## src/rtl/delay_stage.sv

```systemverilog
// One DW-wide pipeline register with enable and asynchronous clear.
// Latency: 1 enabled clock edge from d to q.
// Backpressure: en=0 holds q. There is no ready signal.
module delay_stage #(
    parameter int DW = 8
) (
    input  logic          clk,
    input  logic          rst_n,
    input  logic          en,
    input  logic [DW-1:0] d,
    output logic [DW-1:0] q
);

    always_ff @(posedge clk or negedge rst_n) begin
        if (!rst_n) begin
            q <= '0;
        end else if (en) begin
            q <= d;
        end
    end

endmodule

```

## src/rtl/delay_chain.sv

```systemverilog
// Fixed-latency delay line of LEN registers. LEN=0 degenerates to a wire.
// Latency: LEN enabled clock edges. Disabled edges do not count toward the latency.
// Backpressure: en=0 freezes every stage at once, with no bubbles and no partial shift.
module delay_chain #(
    parameter int DW  = 8,
    parameter int LEN = 5
) (
    input  logic          clk,
    input  logic          rst_n,
    input  logic          en,
    input  logic [DW-1:0] in,
    output logic [DW-1:0] out
);

    generate
        if (LEN == 0) begin : g_wire
            // Clock, reset and enable are intentionally unused on the wire path.
            logic unused_ctrl;
            assign unused_ctrl = ^{clk, rst_n, en};
            assign out = in;
        end else begin : g_chain
            logic [DW-1:0] stage_q [LEN];

            for (genvar i = 0; i < LEN; i++) begin : g_stage
                logic [DW-1:0] stage_d;
                if (i == 0) begin : g_head
                    assign stage_d = in;
                end else begin : g_link
                    assign stage_d = stage_q[i-1];
                end

                delay_stage #(.DW(DW)) u_stage (
                    .clk   (clk),
                    .rst_n (rst_n),
                    .en    (en),
                    .d     (stage_d),
                    .q     (stage_q[i])
                );
            end

            assign out = stage_q[LEN-1];
        end
    endgenerate

endmodule

```

## config.mk

```make
export PLATFORM = asap7
export DESIGN_NAME = delay_chain
export DESIGN_NICKNAME = d
export VERILOG_FILES = /design/src/rtl/delay_stage.sv /design/src/rtl/delay_chain.sv
export SDC_FILE = /design/constraint.sdc
export NUM_CORES = 1
export LEC_CHECK = 0
export BUFFER_PORTS_ARGS = -buffer_cell BUFx2_ASAP7_75t_R
export CAP_MARGIN = 25
export CELL_PAD_IN_SITES_DETAIL_PLACEMENT = 1
export CELL_PAD_IN_SITES_GLOBAL_PLACEMENT = 1
export CORE_ASPECT_RATIO = 0.75
export CORE_MARGIN = 1.5
export CORE_UTILIZATION = 35
export CORNER = TC
export CTS_CLUSTER_SIZE = 28
export DETAILED_ROUTE_END_ITERATION = 6
export HOLD_SLACK_MARGIN = 12.0
export PLACE_DENSITY_LB_ADDON = 0.1
export SLEW_MARGIN = 30
export SYNTH_ARGS = -nofsm -noshare
export SYNTH_HDL_FRONTEND = slang
export SYNTH_SLANG_ARGS = --single-unit
```

## constraint.sdc

```tcl
# times in ps, capacitances in fF
create_clock -name clk -period 135 [get_ports clk]
set_clock_uncertainty 20 [all_clocks]
set_input_delay 13.5 -clock clk [delete_from_list [all_inputs] [get_ports clk]]
set_output_delay 13.5 -clock clk [all_outputs]
set_load 5 [all_outputs]
```

Yosys cells after proc, flatten, opt, wreduce, memory -nomap -nowiden. Cells that the tools add are included.

Input port bits: 11. Output and inout bits: 8. Register bits after elaboration: 40.

Depth between registers and ports, before layout. Gate-level depths: netlist of the first run.

Word-level depth: 0. Depth in mapped cells: 4. Gate-level depth less buffers: 2.

Hierarchy. Synthesis of the first run repeated with hierarchy kept, for this count alone.

Cell total of the unflattened synthesis: 175. Area total of the unflattened synthesis: 26.900 um2.

Modules (own cells, without submodules): delay_stage (cells an instance 35, times used 5, area each 5.380 um2).

Worst setup path after synthesis of the first run. OpenSTA, ideal clock, no wires.

Kind: reg-to-reg. Start point: register g_chain.g_stage[4].u_stage.q[0] (netlist name). End point: register g_chain.g_stage[4].u_stage.q[0]. Period minus slack after synthesis: 151.8 ps. Stages on the path, launching flop included: 3. Arrival time: 112.8 ps. Slack: -16.8 ps. Data required time: 96.0 ps. Path through: DFFASRHQNx1 INVx1 OA21x2.

RTL lines: end signal, assigned (line delay_stage.sv:16) `q <= '0;`; end signal, assigned (line delay_stage.sv:18) `q <= d;`; end, declared (line delay_stage.sv:11) `output logic [DW-1:0] q`.

Worst setup path after layout of the first run.
Start point: register g_chain.g_stage[4].u_stage.q[2]. End point: output port out[2].

RTL lines: end, declared (line delay_chain.sv:12) `output logic [DW-1:0] out`.

No word-level cell between the ends.

==> qor.txt, run 1 <==
Max Cap Viol: 0
hpwl dp: 255 µm
most common cell after layout, fill and taps aside: BUFx2
Syn Std Cell Area: 25.3 µm²
M4 GRT Util: 0.0212
main combinational cell family by area after synthesis: compound AO/OA/AOI/OAI gates
GP Congestion: 0.510
Final WS setup: -51.5 ps
Fin. Hold Viols: 0
Min-Delay Path Class: in2reg
Chip Width: 12.8 µm
Power per Cell Area: 22,600 nW/µm²
Buf+Inv Stages, Crit Path: 2
placed cell areas: 29.6 µm²
CP cell instances: INVx2 -> BUFx6f
CTS Buf Count: 5
Buffers on Ports: 18
row count: 26
worst reg2reg endpoint: g_chain.g_stage[1].u_stage.q[5]$_DFFE_PN0P_
status: complete, but fails checks
RSZ-0062 raised after global routing: true
Distinct cells, synth: 10
total number of vias: 1,639
top cell type's share of synthesized area: 0.600
R2R cell count: 2
DIE AREA: 133 µm²
number of flip-flops in the largest register: 40
area fraction in compound gates after synthesis: 0.157
Top reg by flops: g_chain.g_stage.u_stage.q
Final period util: 1.38
worst slack at placement: -22.2 ps
Largest regs: g_chain.g_stage.u_stage.q (40)
number of global-route vias before repair: 1,661
Critical Path RT: 102 ps
slew of the pin with the lowest slew margin: 189 ps
Routed M4 length: 34 µm
CP top delay family: flip-flops
Area Overhead vs Synth: 36.8%
min-delay src: en
failing checks: setup timing
most frequent cells in the layout: BUFx2 (55), DFFASRHQNx1 (40), TIEHIx1 (40), NAND2x1 (32), OA21x2 (32)
r2r setup slk: -14 ps
Critical Path Fanout Max: 2
Period minus WS final: 186 ps
synth top area cells: DFFASRHQNx1 (60%), OA21x2 (13%), NAND2x1 (11%), INVx1 (5.5%), AO21x1 (2.8%)
drt wl/cell: 1.35 µm
clock-pin slew on the worst setup and hold paths: 35 ps
Final Cell Area: 34.6 µm²
# setup viols final: 48
H-Tree Depth: 2
CTS Buffer Depth: 2
ratio of cells with drive above 1 in the final layout: 0.437
Die Ht: 10.4 µm
TritonCTS clock tree: built
Antenna diodes: 0
Worst setup EP type: output port
Avg Inst Size Synth: 0.156 µm²
core area: 68.6 µm²
first-pass GRT wire length: 734 µm
Critical Path Max Stage Delay: 66 ps
XOR/XNOR share of the synthesized area: 0
DRC: 0
1st-iter DRT viols: 35
Clock Latency Late Sink: 53 ps
Simple-Gate Fraction of Synth Area: 0.138
fraction of the mapped netlist area in adder cells: 0
flip-flop and latch area: 15.2 µm²
Max VDD drop: 6190 µV
initial core utilization: 0.368
Crit Reg-Reg Startpoint: g_chain.g_stage[0].u_stage.q[5]$_DFFE_PN0P_
Leak: 23.5 nW
Max Transition Viols Final: 0
M2 usage: 0.0888
gr ovfl total: 0
all-layer global routing usage: 0.0426
Worst Hold Depth: 4
Slew headroom: 0.410
Clock Tree Root: BUFx2
Cells after Synth: 162
Power Total: 0.000780 W
via/cell ratio: 5.09
largest net degree at the start of global routing: 41
CP max stage cell: DFFASRHQNx1
gr busiest metal: M2
1st-pass router iterations: 3
startpoint types: register
total wire length: 434 µm
Hold Path End: g_chain.g_stage[0].u_stage.q[7]$_DFFE_PN0P_
largest area contributor in the netlist: DFFASRHQNx1
M3 WL: 219 µm
Fmax achieved: 5360 MHz
TNS Setup: -731 ps
share of the core filled with cells: 0.504
Antenna Nets Post-Route: 0
M3 GRT Util: 0.0836
fillers: 489
synthesis-stage register bit count: 40
Yosys Warn Count: 1
multi-input logic area: 7.46 µm²
Nets: 281
M2 wire length: 171 µm
kind of critical path: reg2out
IO Count: 19
Num Clock Sinks: 40
Seq/Total Area, Yosys: 0.600
worst endpoint data arrival time: 153 ps
through the flow:
step / hold WS [ps] / cells
after floorplan: -27.7 / 201
after global placement: 16.0 / 266
after detailed placement: 16.8 / 266
after CTS: 12.9 / 322
after global routing: 12.6 / 322
final: 12.9 / 322
power breakdown:
| part | leakage, nW | internal (W) | switching, W | total, W |
|---|---|---|---|---|
| combinational | 15.4 | 0.000115 | 0.0000953 | 0.000210 |
| clock | 0.716 | 0.0000761 | 0.000109 | 0.000185 |
| sequential | 7.47 | 0.000354 | 0.0000312 | 0.000385 |
| total | 23.5 | 0.000545 | 0.000235 | 0.000780 |
tightest hold or removal path, delay by kind of cell:
family,cells,cell delay (ps)
compound gates,1,26
buf+inv,3,66
worst max path at each step:
stage | slack, ps | endpoint | from | cells past startpoint
3_3_place_gp | -19 | g_chain.g_stage[1].u_stage.q[5]$_DFFE_PN0P_ | en | 4
5_1_grt | -60 | out[1] | g_chain.g_stage[4].u_stage.q[1]$_DFFE_PN0P_ | 2
2_1_floorplan | -6 | g_chain.g_stage[4].u_stage.q[0]$_DFFE_PN0P_ | g_chain.g_stage[4].u_stage.q[0]$_DFFE_PN0P_ | 2
6_report | -51 | out[2] | g_chain.g_stage[4].u_stage.q[2]$_DFFE_PN0P_ | 2
4_1_cts | -55 | out[2] | g_chain.g_stage[4].u_stage.q[2]$_DFFE_PN0P_ | 2
3_5_place_dp | -22 | g_chain.g_stage[3].u_stage.q[1]$_DFFE_PN0P_ | en | 4
layout make-up:
type	count	area share
sequential	40	0.439
tie	40	0.0506
tap	52	0.0439
multi-input combinational	80	0.216
inverter	32	0.0439
clock buffer	7	0.0186
timing repair buffer	71	0.189
synthesized netlist by cell type:
cell / number
DFFASRHQNx1: 40
INVx1: 32
NAND2x1: 32
OA21x2: 32
AO21x1: 8
NOR2x1: 8
BUFx3: 4
BUFx6f: 4
BUFx12f: 1
TIEHIx1: 1
layer usage:
metal  up-vias  part of all wire
M2         917              0.39
M5           0             0.021
M4          12             0.078
M1         658                 -
M6           0                 0
M7           -                 0
M3          52              0.50
cells by family after synthesis:
family	count (synthesis)
AO/OA/AOI/OAI	40
buffers and inverters	41
flip-flops	40
other	1
AND/OR/NAND/NOR	40
timing repair:
item,in CTS,in global routing
pin swaps,8,1
endpoints found under the setup margin,48,48
resized for setup,24,3
hold buffers,41,0
setup buffers,8,4
endpoints found under the hold margin,80,0
(Power assumes the default switching activity.)
==> run 2: changes to the inputs <==
Clock period 135 ps to 220 ps, I/O delays scaled along.
==> qor.txt, run 2 (synthesized netlist as in run 1, its figures left out) <==
status: finished, final reports clean
total number of vias: 1,564
fillers: 481
Max VDD drop: 3600 µV
Largest regs: g_chain.g_stage.u_stage.q (40)
RSZ-0062 raised after global routing: false
Final period util: 0.920
Top reg by flops: g_chain.g_stage.u_stage.q
multi-input logic area: 7.46 µm²
number of global-route vias before repair: 1,609
share of the core filled with cells: 0.484
buffer count from post-CTS setup fixing: 0
all-layer global routing usage: 0.0404
DIE AREA: 133 µm²
Routed M4 length: 22 µm
Antenna Nets Post-Route: 0
clock-pin slew on the worst setup and hold paths: 37 ps
most common cell after layout, fill and taps aside: BUFx2
row count: 26
kind of critical path: reg2out
M3 WL: 198 µm
Clock power frac: 0.297
Worst setup EP type: output port
Int Power: 0.000348 W
flip-flop and latch area: 15.2 µm²
PostCTS Resize Cnt: 0
CTS Buf Count: 5
total wire length: 403 µm
TNS Setup: 0 ps
TritonCTS clock tree: built
Num Clock Sinks: 40
Antenna diodes: 0
sequential share of power: 0.478
DRC: 0
GP Congestion: 0.503
ratio of cells with drive above 1 in the final layout: 0.387
slew of the pin with the lowest slew margin: 86.9 ps
initial core utilization: 0.368
1st-pass router iterations: 2
Clock Latency Late Sink: 53 ps
Fmax achieved: 4940 MHz
gr ovfl total: 0
via/cell ratio: 5.00
worst endpoint data arrival time: 160 ps
CTS Buffer Depth: 2
Max Cap Viol: 0
startpoint types: register
Slew headroom: 0.728
hpwl dp: 247 µm
1st-iter DRT viols: 26
largest net degree at the start of global routing: 57
Critical Path RT: 178 ps
Nets: 271
Critical Path Fanout Max: 2
core area: 68.6 µm²
number of flip-flops in the largest register: 40
# setup viols final: 0
CTS Hold Bufs: 40
Chip Width: 12.8 µm
Max Transition Viols Final: 0
Buffers on Ports: 18
Period minus WS final: 202 ps
first-pass GRT wire length: 698 µm
Switching Share: 0.288
Area Overhead vs Synth: 31.4%
Clock Tree Root: BUFx2
Min-Delay Path Class: in2async
Power per Cell Area: 14,700 nW/µm²
Die Ht: 10.4 µm
Fin. Hold Viols: 0
Logic pwr share: 0.225
IO Count: 19
Leak: 21.0 nW
most frequent cells in the layout: BUFx2 (63), DFFASRHQNx1 (40), TIEHIx1 (40)
drt wl/cell: 1.29 µm
H-Tree Depth: 2
Psw: 0.000141 W
M2 wire length: 169 µm
==> run 2: power groups by stage <==
stage / Combinational [W] / Sequential (W) / Clock, W
floorplan: 0.0000795 / 0.000239 / 0
global placement: 0.0000952 / 0.000240 / 0
detailed placement: 0.0000967 / 0.000241 / 0
CTS: 0.000111 / 0.000234 / 0.000149
global route: 0.000117 / 0.000236 / 0.000154
finish: 0.000110 / 0.000234 / 0.000145
==> run 2: final timing paths <==
kind / end / slack [ps] / startpoint / cells past startpoint
min: g_chain.g_stage[4].u_stage.q[6]$_DFFE_PN0P_ / 14 / rst_n / 5
max reg2reg: g_chain.g_stage[0].u_stage.q[0]$_DFFE_PN0P_ / 65 / g_chain.g_stage[0].u_stage.q[0]$_DFFE_PN0P_ / 3
max: out[6] / 18 / g_chain.g_stage[4].u_stage.q[6]$_DFFE_PN0P_ / 2
min in group clk: g_chain.g_stage[0].u_stage.q[4]$_DFFE_PN0P_ / 29 / in[4] / 6
min reg2reg: g_chain.g_stage[2].u_stage.q[6]$_DFFE_PN0P_ / 41 / g_chain.g_stage[1].u_stage.q[6]$_DFFE_PN0P_ / 2
max in group asynchronous: g_chain.g_stage[3].u_stage.q[1]$_DFFE_PN0P_ / 135 / rst_n / 5
==> run 2: critical path, cell delays in order, from the launching register on <==
cell and delay [ps]:
DFFASRHQNx1 63, INVx1 15, BUFx2 29
==> run 2: cell type report <==
cell class | instances | share of cell area
clock buffers | 8 | 0.0285
inverters | 32 | 0.0422
multi-input cells | 80 | 0.225
flip-flops and latches | 40 | 0.457
well taps | 52 | 0.0457
tie cells | 40 | 0.0527
repair buffers | 61 | 0.149
==> run 2: stage by stage <==
stage | power (W) | hold slack [ps] | instances | instance area [µm²] | setup WS, ps
floorplan | 0.000318 | -19.2 | 201 | 27.0 | 68.2
global placement | 0.000335 | 18.3 | 265 | 29.3 | 36.8
detailed placement | 0.000337 | 19.5 | 265 | 29.3 | 33.4
CTS | 0.000494 | 13.3 | 313 | 33.2 | 13.4
global route | 0.000507 | 14.6 | 313 | 33.2 | 7.77
finish | 0.000489 | 14.1 | 313 | 33.2 | 17.5
==> run 2: routing by layer <==
layer  global-route usage  share of wire
M2                 0.0811           0.42
M3                 0.0813           0.49
M4                 0.0194          0.055
M5                 0.0153          0.032
M6                      0              0
M7                      0              0
==> run 3: changes to the inputs <==
Settings changed: CORE_UTILIZATION 35 to 45, REMOVE_ABC_BUFFERS set to 1.
==> qor.txt, run 3 (synthesized netlist as in run 1, its figures left out) <==
Clock Latency Late Sink: 53 ps
core area: 53.7 µm²
DRC: 0
buffer count from post-CTS setup fixing: 0
Top reg by flops: g_chain.g_stage.u_stage.q
Critical Path Max Stage Delay: 62 ps
H-Tree Depth: 2
DIE AREA: 111 µm²
startpoint types: register
Critical Path RT: 178 ps
Chip Width: 11.7 µm
RSZ-0062 raised after global routing: false
Largest regs: g_chain.g_stage.u_stage.q (40)
TNS Setup: 0 ps
Antenna diodes: 0
Die Ht: 9.49 µm
ratio of cells with drive above 1 in the final layout: 0.377
IO Count: 19
via/cell ratio: 5.20
drt wl/cell: 1.32 µm
Max VDD drop: 5700 µV
Buffers on Ports: 18
total wire length: 401 µm
largest net degree at the start of global routing: 50
worst endpoint data arrival time: 159 ps
Clock Tree Root: BUFx2
kind of critical path: reg2out
Nets: 267
CTS Buf Count: 5
Critical Path Fanout Max: 2
Power per Cell Area: 14,100 nW/µm²
clock-pin slew on the worst setup and hold paths: 35 ps
Worst setup EP type: output port
Fmax achieved: 4970 MHz
Final period util: 0.915
most common cell after layout, fill and taps aside: BUFx2
GP Congestion: 0.495
share of the core filled with cells: 0.599
Max Transition Viols Final: 0
Slew headroom: 0.443
first-pass GRT wire length: 679 µm
Antenna Nets Post-Route: 0
all-layer global routing usage: 0.0478
hpwl dp: 229 µm
# setup viols final: 0
1st-pass router iterations: 3
PostCTS Resize Cnt: 0
row count: 23
Num Clock Sinks: 40
Leak: 19.7 nW
CTS Buffer Depth: 2
gr ovfl total: 0
slew of the pin with the lowest slew margin: 178 ps
number of global-route vias before repair: 1,528
Area Overhead vs Synth: 27.1%
Period minus WS final: 201 ps
total number of vias: 1,577
initial core utilization: 0.471
Fin. Hold Viols: 0
Max Cap Viol: 0
CP cell instances: INVx1 -> BUFx2
1st-iter DRT viols: 30
most frequent cells in the layout: BUFx2 (61), DFFASRHQNx1 (40), TIEHIx1 (40)
number of flip-flops in the largest register: 40
status: finished, final reports clean
TritonCTS clock tree: built
Min-Delay Path Class: in2reg
CP max stage cell: DFFASRHQNx1
## run 3: cell types whose count changed in the layout (fill, tap and decap cells not counted), sizes merged
cell	before	now
BUF	69	65
## run 3: final timing paths
| kind | from | end | slack [ps] | cells past startpoint |
|---|---|---|---|---|
| worst max-delay path | g_chain.g_stage[4].u_stage.q[0]$_DFFE_PN0P_ | out[0] | 19 | 2 |
| worst min-delay path | en | g_chain.g_stage[3].u_stage.q[0]$_DFFE_PN0P_ | 18 | 5 |
| worst max register to register | g_chain.g_stage[0].u_stage.q[5]$_DFFE_PN0P_ | g_chain.g_stage[0].u_stage.q[5]$_DFFE_PN0P_ | 58 | 3 |
| worst min register to register | g_chain.g_stage[1].u_stage.q[1]$_DFFE_PN0P_ | g_chain.g_stage[2].u_stage.q[1]$_DFFE_PN0P_ | 45 | 2 |
| max in group asynchronous | rst_n | g_chain.g_stage[0].u_stage.q[6]$_DFFE_PN0P_ | 102 | 5 |
| min in group asynchronous | rst_n | g_chain.g_stage[4].u_stage.q[3]$_DFFE_PN0P_ | 37 | 5 |
## run 3: cell type report
class	count	area, µm²
inverters	32	1.40
repair buffers	57	4.32
clock buffers	8	0.685
well taps	46	1.34
fillers	410	21.5
flip-flops and latches	40	15.2
tie cells	40	1.75
multi-input cells	80	7.46
## run 3: where the power goes
part	internal [W]	switching [W]
registers	0.000217	0.0000174
logic	0.0000524	0.0000549
clock network	0.0000472	0.0000653
total	0.000317	0.000138
## run 3: stage by stage
step / instance area [µm²] / power, W / setup slack [ps] / hold WS, ps / cells
6_report: 32.1 / 0.000454 / 18.7 / 17.8 / 303
5_1_grt: 32.1 / 0.000470 / 7.09 / 15.6 / 303
4_1_cts: 32.0 / 0.000456 / 15.3 / 12.5 / 302
3_5_place_dp: 28.8 / 0.000335 / 45.3 / 26.0 / 259
3_3_place_gp: 28.8 / 0.000332 / 51.6 / 25.7 / 259
2_1_floorplan: 25.8 / 0.000305 / 68.2 / -19.2 / 192
## run 3: what timing repair did
item	in CTS	in global routing
hold endpoints to repair	79	1
hold buffers	35	1
setup endpoints to repair	0	0
## run 3: critical path, delay by kind of cell, from the launching register on
kind,cells,cell delay (ps)
buf+inv,2,44
flops,1,62
## run 3: per-layer routing
layer | track usage | up-vias | wire [µm]
M7 | 0 | - | 0
M6 | 0 | 0 | 0
M5 | 0.0176 | 0 | 11
M4 | 0.0255 | 12 | 34
M3 | 0.0956 | 58 | 198
M2 | 0.0953 | 876 | 157
M1 | - | 631 | -
